==> src/rtl/if_fetch_stage.sv <==
// if_fetch_stage: instruction fetch stage sitting between instruction memory and decode.
//
// It keeps the fetch PC, which starts at BOOT_ADDRESS. It issues one word request at a time
// over a req/gnt/rvalid interface. Returned words go into a small FIFO, and decode reads them
// through a valid/ready handshake. A redirect flushes every buffered word and drops any response
// that is still in flight.
//
// Ports:
//   clk_i, rst_i            clock, synchronous active-high reset
//   instr_req_o/addr_o      memory request and its word-aligned address
//   instr_gnt_i             request accepted this cycle
//   instr_rvalid_i/rdata_i  read response
//   redirect_i/addr_i       PC redirect strobe and target
//   instr_valid_o/ready_i   handshake towards decode
//   instr_o, instr_pc_o     FIFO head word and its PC (zero while invalid)
//   busy_o                  request outstanding or FIFO non-empty
//
// Optional feature: define IF_FETCH_PERF_CNT_EN to add the saturating counters perf_fetched_o
// (FIFO pushes) and perf_stall_o (cycles where decode is ready but nothing is valid).
module if_fetch_stage #(
  parameter int unsigned                 INSTR_ADDR_WIDTH = 32,
  parameter int unsigned                 INSTR_WORD_WIDTH = 32,
  parameter logic [INSTR_ADDR_WIDTH-1:0] BOOT_ADDRESS     = '0,
  parameter int unsigned                 FIFO_DEPTH       = 2
) (
  input  logic                        clk_i,
  input  logic                        rst_i,
  output logic                        instr_req_o,
  output logic [INSTR_ADDR_WIDTH-1:0] instr_addr_o,
  input  logic                        instr_gnt_i,
  input  logic                        instr_rvalid_i,
  input  logic [INSTR_WORD_WIDTH-1:0] instr_rdata_i,
  input  logic                        redirect_i,
  input  logic [INSTR_ADDR_WIDTH-1:0] redirect_addr_i,
  output logic                        instr_valid_o,
  output logic [INSTR_WORD_WIDTH-1:0] instr_o,
  output logic [INSTR_ADDR_WIDTH-1:0] instr_pc_o,
  input  logic                        instr_ready_i,
  output logic                        busy_o
`ifdef IF_FETCH_PERF_CNT_EN
  ,
  output logic [31:0]                 perf_fetched_o,
  output logic [31:0]                 perf_stall_o
`endif
);

  localparam int unsigned   PtrW     = $clog2(FIFO_DEPTH);
  localparam logic [PtrW:0] DepthCnt = (PtrW + 1)'(FIFO_DEPTH);

  typedef enum logic [1:0] {StIdle, StReq, StWait} state_e;

  state_e                      r_state, w_state_nxt;
  logic [INSTR_ADDR_WIDTH-1:0] r_fetch_pc, w_fetch_pc_nxt;
  logic [INSTR_ADDR_WIDTH-1:0] r_req_pc, w_req_pc_nxt;
  logic                        r_drop, w_drop_nxt;

  logic [INSTR_WORD_WIDTH-1:0] r_fifo_instr [FIFO_DEPTH];
  logic [INSTR_ADDR_WIDTH-1:0] r_fifo_pc    [FIFO_DEPTH];
  logic [PtrW-1:0]             r_wptr, r_rptr;
  logic [PtrW:0]               r_count, w_count_nxt;

  logic                        w_push, w_pop, w_slot_free;
  logic [INSTR_ADDR_WIDTH-1:0] w_redirect_pc;
  logic                        w_unused_addr_bits;

  assign w_redirect_pc      = {redirect_addr_i[INSTR_ADDR_WIDTH-1:2], 2'b00};
  assign w_unused_addr_bits = ^redirect_addr_i[1:0];

  assign w_pop  = (r_count != '0) && instr_ready_i;
  // The response that arrives with a redirect belongs to the old path, so it is discarded.
  assign w_push = (r_state == StWait) && instr_rvalid_i && !r_drop && !redirect_i;

  always_comb begin
    w_count_nxt = r_count + (PtrW + 1)'(w_push) - (PtrW + 1)'(w_pop);
    if (redirect_i) begin
      w_count_nxt = '0;
    end
  end

  // The slot check uses the post-update occupancy, so a pop in the same cycle frees a slot.
  assign w_slot_free = w_count_nxt < DepthCnt;

  always_comb begin
    w_state_nxt    = r_state;
    w_fetch_pc_nxt = r_fetch_pc;
    w_req_pc_nxt   = r_req_pc;
    w_drop_nxt     = r_drop;
    case (r_state)
      StIdle: begin
        if (w_slot_free && !redirect_i) begin
          w_state_nxt = StReq;
        end
      end
      StReq: begin
        if (instr_gnt_i) begin
          w_req_pc_nxt   = r_fetch_pc;
          w_fetch_pc_nxt = r_fetch_pc + INSTR_ADDR_WIDTH'(4);
          w_state_nxt    = StWait;
          w_drop_nxt     = redirect_i;
        end
      end
      StWait: begin
        if (instr_rvalid_i) begin
          w_drop_nxt  = 1'b0;
          w_state_nxt = w_slot_free ? StReq : StIdle;
        end else if (redirect_i) begin
          w_drop_nxt = 1'b1;
        end
      end
      default: w_state_nxt = StIdle;
    endcase
    // A request in StReq that is not granted is simply reissued at the new PC.
    if (redirect_i) begin
      w_fetch_pc_nxt = w_redirect_pc;
    end
  end

  always_ff @(posedge clk_i) begin
    if (rst_i) begin
      r_state    <= StIdle;
      r_fetch_pc <= BOOT_ADDRESS;
      r_req_pc   <= '0;
      r_drop     <= 1'b0;
      r_wptr     <= '0;
      r_rptr     <= '0;
      r_count    <= '0;
    end else begin
      r_state    <= w_state_nxt;
      r_fetch_pc <= w_fetch_pc_nxt;
      r_req_pc   <= w_req_pc_nxt;
      r_drop     <= w_drop_nxt;
      r_count    <= w_count_nxt;
      if (redirect_i) begin
        r_wptr <= '0;
        r_rptr <= '0;
      end else begin
        if (w_push) r_wptr <= r_wptr + PtrW'(1);
        if (w_pop)  r_rptr <= r_rptr + PtrW'(1);
      end
    end
  end

  // Storage needs no reset: entries are only observed through a non-zero count.
  always_ff @(posedge clk_i) begin
    if (w_push) begin
      r_fifo_instr[r_wptr] <= instr_rdata_i;
      r_fifo_pc[r_wptr]    <= r_req_pc;
    end
  end

  assign instr_valid_o = (r_count != '0);
  assign instr_o       = instr_valid_o ? r_fifo_instr[r_rptr] : '0;
  assign instr_pc_o    = instr_valid_o ? r_fifo_pc[r_rptr] : '0;
  assign instr_req_o   = (r_state == StReq);
  assign instr_addr_o  = instr_req_o ? r_fetch_pc : '0;
  assign busy_o        = (r_state == StWait) || instr_valid_o;

`ifdef IF_FETCH_PERF_CNT_EN
  logic [31:0] r_perf_fetched, r_perf_stall;

  always_ff @(posedge clk_i) begin
    if (rst_i) begin
      r_perf_fetched <= '0;
      r_perf_stall   <= '0;
    end else begin
      if (w_push && (r_perf_fetched != '1)) begin
        r_perf_fetched <= r_perf_fetched + 32'd1;
      end
      if (instr_ready_i && !instr_valid_o && (r_perf_stall != '1)) begin
        r_perf_stall <= r_perf_stall + 32'd1;
      end
    end
  end

  assign perf_fetched_o = r_perf_fetched;
  assign perf_stall_o   = r_perf_stall;
`endif

endmodule

==> config.mk <==
export PLATFORM = ihp-sg13g2
export DESIGN_NAME = if_fetch_stage
export DESIGN_NICKNAME = d
export VERILOG_FILES = /design/src/rtl/if_fetch_stage.sv
export SDC_FILE = /design/constraint.sdc
export NUM_CORES = 1
export LEC_CHECK = 0
export ABC_CLOCK_PERIOD_IN_PS = 2750
export BUFFER_PORTS_ARGS = -buffer_cell sg13g2_buf_1
export CAP_MARGIN = 10
export CORE_AREA = 24 24 265 268
export DETAILED_ROUTE_END_ITERATION = 8
export DIE_AREA = 0 0 289 292
export SLEW_MARGIN = 20
export SYNTH_ARGS = -nofsm -noshare
export SYNTH_HDL_FRONTEND = slang
export SYNTH_SLANG_ARGS = --single-unit
==> constraint.sdc <==
create_clock -name clk_i -period 2.75 [get_ports clk_i]
set_clock_uncertainty 0.05 [all_clocks]
set_input_delay 0.4125 -clock clk_i [delete_from_list [all_inputs] [get_ports clk_i]]
set_output_delay 0.4125 -clock clk_i [all_outputs]
set_load 0.02 [all_outputs]
==> results.toml, run 1 <==
[die]
initial_utilization_pct = 30.0
rows = 63
dieHeight_um = 292
coreArea_um2 = 57400
dieWidth_um = 289
io_pins = 169
die_area_um2 = 84400
taps = 0

[power]
power_frac_comb_pct = 4.4
ir_drop_uv = 3420
swShare_pct = 15.8
p_leak_nw = 2370
p_int_mw = 5.88
seqPwrFrac_pct = 58.5
p_clk_share_pct = 37.1
power.density_nw_per_um2 = 332
switchingPower_mw = 1.10

[sta]
max_freq_ghz = 0.465
finalCritPeriodShare_pct = 78.2
setup-violations-final = 0
slew_headroom_pct = 82.6
timing.final.crit_period_ns = 2.15
rsz0062_at_grt = "false"
finalHoldViolations = 0
finalMaxSlewViolations = 0
final.setup.tns_ns = 0
drv_fanout = 1
tightest_slew_ns = 0.436

[worst_setup_path]
path_class = "register to output port"
critPathMaxFanout = 8
start_kind = "register"
crit_arrival_ns = 1.69
worstPathRequired_ns = 2.29
critPathCaptureType = "output port"

[global_routing]
grt_pass1_wl_um = 53300
grt_pass1_vias = 7566
grt_overflow = 0
antenna_found_initial = 0
grt_util_all_layers_pct = 5.48
grt_max_degree = 17

[cells_and_area]
final_area_um2 = 21000
syn_to_final_growth_pct = 22.2
final_cells = 1323
final_cell_mix = "241 x buf_1, 192 x dfrbpq_1, 192 x tiehi"
final_common_cell = "buf_1"
final_util_pct = 36.6
antenna_cells = 0
nets = 1395
drive_gt1_share_pct = 4.46

[cts]
cts_buffer_depth = 3
h-tree-depth = 5
postCtsSetupRepairBufs = 0
numClockSinks = 192
numCtsBuffers = 49
clkTransAtPathRegs_ns = 0.03
cts_resized = 0
insertion_delay_ns = 0.37
cts_tree = "done"
clock-root-buffer = "buf_8"
cts_hold_buf = 0

[logic_synthesis]
syn_inst = 924
synth-seq-area-share_pct = 54.6
netlist_area_um2 = 17200
ys_types = 34
synth-seq-cells = 192
yosysWarningCount = 1
syn_avg_cell_area_um2 = 18.6

[status]
status = "finished, violations left"
violations = "fanout limit"

[routing]
ant_nets = 0
dr_wl_metal3_um = 17000
first_pass_iters = 5
via_per_inst = 5.31
drt-metal2-wl_um = 17700
metal4_length_um = 437
topRoutingLayerUsed = "Metal4"
totalWireLength_um = 35100
wl_per_cell_um = 26.5
routed-via-count = 7025
first_iter_violations = 254
drc = 0

[min_path]
hold_class = "input port to register"

[flow_run]
maxCapViolCount = 0

[placed_design]
place.gp.congestion = 0.549
portBuffers = 162
placedInstanceArea_um2 = 19500
place_inst = 1274
post-dp-hpwl_um = 28100
==> kinds of logic (layout without fill, tap and decap cells) <==
family | count (synthesis) | count (layout) | share of synthesized area, %
simple gates | 328 | 328 | 16.4
flops | 192 | 192 | 54.6
compound gates | 150 | 150 | 7.93
mux | 125 | 125 | 13.2
buf+inv | 100 | 305 | 5.46
xor+xnor | 27 | 27 | 2.28
other cells | 2 | 196 | 0.0843
==> synthesized netlist by cell type <==
cell type    n  area, um2
a21o_1       1       12.7
a21oi_1    123       1120
and2_1      39        354
and3_1       3       38.1
and4_1       4       58.1
buf_1       57        414
buf_16       1       45.4
buf_2       12        109
buf_4       13        189
buf_8        5        118
dfrbpq_1   192       9410
inv_1       12       65.3
mux2_1     125       2270
nand2_1    145       1050
nand2b_1    65        590
nand3_1      8       72.6
nand3b_1     2       25.4
nand4_1      7       76.2
nor2_1      11       79.8
nor2_2       1       10.9
nor2b_1      4       36.3
nor3_1      16        145
nor3_2       1       16.3
nor4_1      11        120
nor4_2       3       65.3
o21ai_1     26        236
or2_1        4       36.3
or2_2        1       10.9
or3_1        2       25.4
or3_2        1       14.5
tiehi        1       7.26
tielo        1       7.26
xnor2_1     19        276
xor2_1       8        116
==> flip-flops by register name (all words and copies together), names as in the netlist, named ones only <==
name and flops:
r_fifo_instr 64, r_fifo_pc 60, r_wptr 1, r_state 2
r_count 2, r_fetch_pc 30, r_drop 1, r_req_pc 30
r_rptr 1
==> worst max-delay path: stages, from the launching register on <==
cell and delay, ns:
dfrbpq_1 0.26, nor2b_1 0.28, buf_1 0.21, buf_1 0.16, buf_1 0.16, and2_1 0.12, buf_1 0.13
==> layout make-up <==
cell class	count	area, um2
multi-input combinational	630	6850
fill	3591	36400
inverter	12	65.3
clock buffer	49	1500
tie	196	1420
sequential	192	9410
timing repair buffer	244	1780
==> metal layers <==
metal	vias up	track usage, %
Metal5	-	0
Metal1	3853	-
Metal2	3096	12.6
Metal4	0	0
Metal3	76	9.63
==> power by group through the flow <==
stage | Clock [mW] | Combinational (mW) | Sequential (mW)
after floorplan | 0 | 0.252 | 4.08
after global placement | 0 | 0.299 | 4.11
after detailed placement | 0 | 0.305 | 4.12
after CTS | 2.64 | 0.309 | 4.08
after global routing | 2.77 | 0.352 | 4.10
final | 2.59 | 0.310 | 4.08
==> final timing paths <==
kind	slack [ns]	cells after the start	startpoint	end
min reg2reg	0.25	2	r_drop$_SDFFE_PP0P_	r_drop$_SDFFE_PP0P_
max	0.60	6	r_state[0]$_SDFFE_PP0P_	instr_addr_o[14]
min	0.16	3	redirect_addr_i[9]	r_fetch_pc[9]$_SDFFE_PP0P_
max reg2reg	1.04	6	r_state[1]$_SDFFE_PP0P_	r_fifo_pc[1][19]$_DFFE_PP_
==> per-stage QoR <==
| step | setup WS, ns | power [mW] | hold WS [ns] |
|---|---|---|---|
| 6_report | 0.600 | 6.98 | 0.158 |
| 5_1_grt | 0.401 | 7.21 | 0.130 |
| 4_1_cts | 0.538 | 7.04 | 0.131 |
| 3_5_place_dp | 0.743 | 4.42 | 0.238 |
| 3_3_place_gp | 0.765 | 4.41 | 0.230 |
| 2_1_floorplan | 1.32 | 4.33 | 0.213 |
Note: power is estimated with default switching activity, not from simulation.
==> run 2, diff against run 1 <==
--- a/config.mk
+++ b/config.mk
@@ -5,7 +5,7 @@
 export SDC_FILE = /design/constraint.sdc
 export NUM_CORES = 1
 export LEC_CHECK = 0
-export ABC_CLOCK_PERIOD_IN_PS = 2750
+export ABC_CLOCK_PERIOD_IN_PS = 2100
 export BUFFER_PORTS_ARGS = -buffer_cell sg13g2_buf_1
 export CAP_MARGIN = 10
 export CORE_AREA = 24 24 265 268
==> constraint.sdc (replaced) <==
create_clock -name clk_i -period 2.1 [get_ports clk_i]
set_clock_uncertainty 0.05 [all_clocks]
set_input_delay 0.315 -clock clk_i [delete_from_list [all_inputs] [get_ports clk_i]]
set_output_delay 0.315 -clock clk_i [all_outputs]
set_load 0.02 [all_outputs]
==> run 2 against run 1 <==
Net effect: the run still ends with fanout limit unresolved; utilization grew 0.30 points; worst setup slack got worse by 0.38 ns; sequential share of layout area decreased by 0.35 points; sequential power increased by 31%; die area unchanged; total power is 31% higher; final area up 0.81%; via count grew 1.3%; final cell count rose by 1.2%; clock power rose by 32%; register-to-register slack lost 0.51 ns; critical endpoint unchanged; largest cell class unchanged; highest routed layer unchanged.
==> results.toml, run 2 (synthesis gave the netlist of run 1 again) <==
[die]
coreArea_um2 = 57400
rows = 63
dieHeight_um = 292
die_area_um2 = 84400
io_pins = 169
initial_utilization_pct = 30.0
taps = 0
dieWidth_um = 289

[cells_and_area]
final_cell_mix = "249 x buf_1, 192 x tiehi, 191 x dfrbpq_1"
syn_to_final_growth_pct = 23.1
antenna_cells = 0
fillerInstances = 3600
final_util_pct = 36.9
multi_input_area_um2 = 6850
final_cells = 1339
largest-register = "r_fifo_instr"
drive_gt1_share_pct = 5.15
regArea_um2 = 9410
largest_reg_flops = 64
nets = 1411
final_area_um2 = 21200
final_common_cell = "buf_1"
reg_top3 = "r_fifo_instr: 64 flops, r_fifo_pc: 60 flops"

[power]
power_mw = 9.18
seqPwrFrac_pct = 58.3
p_leak_nw = 2360
power.density_nw_per_um2 = 433
power_frac_comb_pct = 4.5
p_clk_share_pct = 37.2
p_int_mw = 7.70
swShare_pct = 16.1
switchingPower_mw = 1.48
ir_drop_uv = 5320

[sta]
timing.final.crit_period_ns = 1.88
finalCritPeriodShare_pct = 89.4
setup_ws_ns = 0.223
drv_fanout = 1
max_freq_ghz = 0.533
final.setup.tns_ns = 0
tightest_slew_ns = 0.470
setup-violations-final = 0
rsz0062_at_grt = "false"
finalHoldViolations = 0
slew_headroom_pct = 81.3
finalMaxSlewViolations = 0
hold_slack_ns = 0.0648

[cts]
cts_buffer_depth = 3
clkTransAtPathRegs_ns = 0.03
cts_tree = "done"
insertion_delay_ns = 0.37
clock-root-buffer = "buf_8"
h-tree-depth = 5
cts_hold_buf = 0
numCtsBuffers = 49
numClockSinks = 192

[placed_design]
post-dp-hpwl_um = 28900
place_inst = 1287
place.gp.congestion = 0.556
placedInstanceArea_um2 = 19700
portBuffers = 162
dp_slack_ns = 0.258

[min_path]
min_to = "r_fetch_pc[2]$_SDFFE_PP0P_"
worstHoldStart = "redirect_addr_i[2]"
hold_class = "input port to register"
worstHoldPathCells = 3

[worst_setup_path]
worstPathRequired_ns = 1.74
reg2regPathDepth = 6
crit_arrival_ns = 1.51
reg2reg_to = "r_fifo_pc[1][8]$_DFFE_PP_"
start_kind = "register"
reg2reg_from = "r_state[1]$_SDFFE_PP0P_"
path_class = "register to output port"
critPathMaxFanout = 7
r2r_slack_ns = 0.53
critPathCaptureType = "output port"

[routing]
routed-via-count = 7118
ant_nets = 0
via_per_inst = 5.32
drc = 0
wl_per_cell_um = 27.2
first_pass_iters = 4
totalWireLength_um = 36500
first_iter_violations = 267

[global_routing]
antenna_found_initial = 0
grt_overflow = 0
grt_util_all_layers_pct = 5.64
grt_pass1_wl_um = 54800
grt_max_degree = 17
grt_pass1_vias = 7621

[status]
violations = "fanout limit"
status = "finished, violations left"

[flow_run]
maxCapViolCount = 0
## run 2: cell count changes in the layout (fill, tap and decap cells not counted)
cell      before  now
nor2_2         1    2
dfrbpq_1     192  191
buf_8         33   35
dfrbpq_2       0    1
buf_1        241  249
buf_2          3    8
buf_4          0    1
nor2_1        11   10
## run 2: what timing repair did
| item | 4_1_cts | 5_1_grt |
|---|---|---|
| gates resized for setup | 1 | 1 |
| setup endpoints to repair | 22 | 16 |
| setup buffers | 0 | 3 |
| pin swaps | 0 | 1 |
## run 2: how the worst max path moves through the flow
stage                                  endpoint  slack (ns)               startpoint  depth (start not counted)
floorplan           r_fetch_pc[24]$_SDFFE_PP0P_        0.77              instr_gnt_i                          7
global placement     r_fifo_pc[1][17]$_DFFE_PP_        0.39           instr_rvalid_i                          7
detailed placement                  instr_o[29]        0.26    r_count[1]$_SDFF_PP0_                          6
CTS                                 instr_o[29]        0.08    r_count[1]$_SDFF_PP0_                          6
global route                   instr_addr_o[18]        0.05  r_state[0]$_SDFFE_PP0P_                          5
finish                         instr_addr_o[14]        0.22  r_state[0]$_SDFFE_PP0P_                          5
## run 2: cell type report
type                    count  area share (%)
multi-input cells         630            32.3
tie cells                 196            6.71
flip-flops and latches    192            44.4
clock buffers              49            7.10
inverters                  12           0.308
repair buffers            260            9.16
## run 2: power by group through the flow
stage	clock network, mW	logic [mW]	registers, mW
5_1_grt	3.63	0.470	5.36
3_5_place_dp	0	0.407	5.39
4_1_cts	3.47	0.413	5.35
6_report	3.42	0.415	5.35
2_1_floorplan	0	0.330	5.35
3_3_place_gp	0	0.396	5.39
## run 2: layer usage
metal / routed length, um / vias up / GRT usage [%] / part of all wire (%)
Metal1: - / 3893 / - / -
Metal2: 19000 / 3162 / 13.4 / 52
Metal3: 17300 / 63 / 9.58 / 47
Metal4: 168 / 0 / 0 / 0.46
Metal5: 0 / - / 0 / 0
## run 2: worst max-delay path: stages, from the launching register on
cell	delay, ns
dfrbpq_1	0.24
nor2b_1	0.29
buf_1	0.20
buf_1	0.17
and2_1	0.11
buf_1	0.13
==> run 3, diff against run 2 <==
--- a/config.mk
+++ b/config.mk
@@ -11,6 +11,7 @@
 export CORE_AREA = 24 24 265 268
 export DETAILED_ROUTE_END_ITERATION = 8
 export DIE_AREA = 0 0 289 292
+export RECOVER_POWER = 25
 export SLEW_MARGIN = 20
 export SYNTH_ARGS = -nofsm -noshare
 export SYNTH_HDL_FRONTEND = slang
==> run 3 against run 2 <==
Net effect: the flow still finishes with violations (fanout limit); worst setup slack got worse by 0.0087 ns; final area shrank 0.15%; clock power about the same; final cell count is the same; utilization down 0.057 points; routed wire length hardly changed; largest cell class unchanged.
==> results.toml, run 3 (synthesis gave the netlist of run 1 again) <==
[cts]
cts_buffer_depth = 3
clkTransAtPathRegs_ns = 0.03
numCtsBuffers = 49
numClockSinks = 192
cts_hold_buf = 0
cts_tree = "done"
clock-root-buffer = "buf_8"
h-tree-depth = 5
insertion_delay_ns = 0.37

[sta]
setup-violations-final = 0
tightest_slew_ns = 0.475
max_freq_ghz = 0.530
rsz0062_at_grt = "false"
finalCritPeriodShare_pct = 89.8
hold_slack_ns = 0.0646
slew_headroom_pct = 81.1
finalHoldViolations = 0
timing.final.crit_period_ns = 1.89
finalMaxSlewViolations = 0
final.setup.tns_ns = 0
drv_fanout = 1

[status]
status = "finished, violations left"
violations = "fanout limit"

[routing]
via_per_inst = 5.32
drc = 0
first_pass_iters = 4
totalWireLength_um = 36500
metal4_length_um = 158
first_iter_violations = 269
dr_wl_metal3_um = 17300
ant_nets = 0
wl_per_cell_um = 27.2
routed-via-count = 7121
drt-metal2-wl_um = 19000

[die]
io_pins = 169
dieWidth_um = 289
initial_utilization_pct = 30.0
coreArea_um2 = 57400
taps = 0
dieHeight_um = 292
rows = 63
die_area_um2 = 84400

[worst_setup_path]
slowest_stage = "nor2b_1"
critPathMaxFanout = 7
crit_arrival_ns = 1.52
critPathMaxStageDelay_ns = 0.29
crit_family = "buffers and inverters"
reg2reg_from = "r_state[1]$_SDFFE_PP0P_"
start_kind = "register"
reg2regPathDepth = 6
reg2reg_to = "r_fifo_pc[1][8]$_DFFE_PP_"
critPathCaptureType = "output port"
worstPathRequired_ns = 1.74
path_class = "register to output port"
path_depth = 5
r2r_slack_ns = 0.39
endpoint = "instr_addr_o[14]"
worst_path_most_repeated_cell = "buf_1"
crit_buf_inv = 3
crit_start = "r_state[0]$_SDFFE_PP0P_"
path_cells = "nor2b_1, buf_1, buf_1, and2_1, buf_1"

[power]
power.density_nw_per_um2 = 433
swShare_pct = 16.0
ir_drop_uv = 5310
seqPwrFrac_pct = 58.3
switchingPower_mw = 1.47
power_frac_comb_pct = 4.5
p_leak_nw = 2360
p_clk_share_pct = 37.2
p_int_mw = 7.70

[cells_and_area]
final_cell_mix = "253 x buf_1, 192 x tiehi, 191 x dfrbpq_1"
nets = 1411
syn_to_final_growth_pct = 23.0
drive_gt1_share_pct = 4.71
reg_top3 = "r_fifo_instr: 64 flops, r_fifo_pc: 60 flops"
largest-register = "r_fifo_instr"
final_common_cell = "buf_1"
largest_reg_flops = 64
antenna_cells = 0
final_area_um2 = 21200

[min_path]
hold_class = "input port to register"

[global_routing]
grt_overflow = 0
antenna_found_initial = 0
grt_pass1_vias = 7621
grt_pass1_wl_um = 54800
grt_util_all_layers_pct = 5.64
grt_max_degree = 17

[placed_design]
portBuffers = 162
place.gp.congestion = 0.556
post-dp-hpwl_um = 28900
placedInstanceArea_um2 = 19700

[flow_run]
maxCapViolCount = 0
run 3: per-stage QoR:
stage | utilization, % | worst slack [ns] | total power, mW | instances
finish | 36.9 | 0.215 | 9.17 | 1339
global route | 36.9 | 0.0497 | 9.46 | 1339
CTS | 36.9 | 0.0786 | 9.23 | 1336
detailed placement | 34.3 | 0.258 | 5.80 | 1287
global placement | 34.3 | 0.393 | 5.78 | 1286
floorplan | - | 0.767 | 5.68 | 1118
run 3: worst min-delay path by stage:
stage	start	endpoint	slack, ns	cells past startpoint
floorplan	r_drop$_SDFFE_PP0P_	r_drop$_SDFFE_PP0P_	0.21	2
global placement	r_drop$_SDFFE_PP0P_	r_drop$_SDFFE_PP0P_	0.23	2
CTS	redirect_addr_i[8]	r_fetch_pc[8]$_SDFFE_PP0P_	0.02	3
finish	redirect_addr_i[2]	r_fetch_pc[2]$_SDFFE_PP0P_	0.06	3
global route	redirect_addr_i[2]	r_fetch_pc[2]$_SDFFE_PP0P_	0.04	3
detailed placement	r_drop$_SDFFE_PP0P_	r_drop$_SDFFE_PP0P_	0.23	2
run 3: tightest hold or removal path, stage by stage:
cell,delay (ns)
buf_1,0.05
nand2_1,0.03
a21oi_1,0.05
run 3: routing by layer:
metal / share of wire [%] / vias to the layer above / global-route usage [%]
Metal5: 0 / - / 0
Metal2: 52 / 3170 / 13.4
Metal1: - / 3894 / -
Metal4: 0.43 / 0 / 0
Metal3: 47 / 57 / 9.58
run 3: final cells by class:
type                       count  area [um2]
fill                        3599       36200
sequential                   192        9410
timing repair buffer         260        1910
clock buffer                  49        1500
inverter                      12        65.3
multi-input combinational    630        6850
tie                          196        1420
run 3: power by group through the flow:
stage / Combinational, mW / Clock, mW / Sequential (mW)
after floorplan: 0.330 / 0 / 5.35
after global placement: 0.396 / 0 / 5.39
after detailed placement: 0.407 / 0 / 5.39
after CTS: 0.413 / 3.47 / 5.35
after global routing: 0.469 / 3.63 / 5.36
final: 0.413 / 3.41 / 5.35
run 3: repair_timing:
action / 4_1_cts / 5_1_grt
pin swaps: 0 / 1
resized for setup: 1 / 1
endpoints found under the setup margin: 22 / 16
endpoints found under the hold margin: 0 / 0
setup buffers: 0 / 3
cloned: 0 / 0
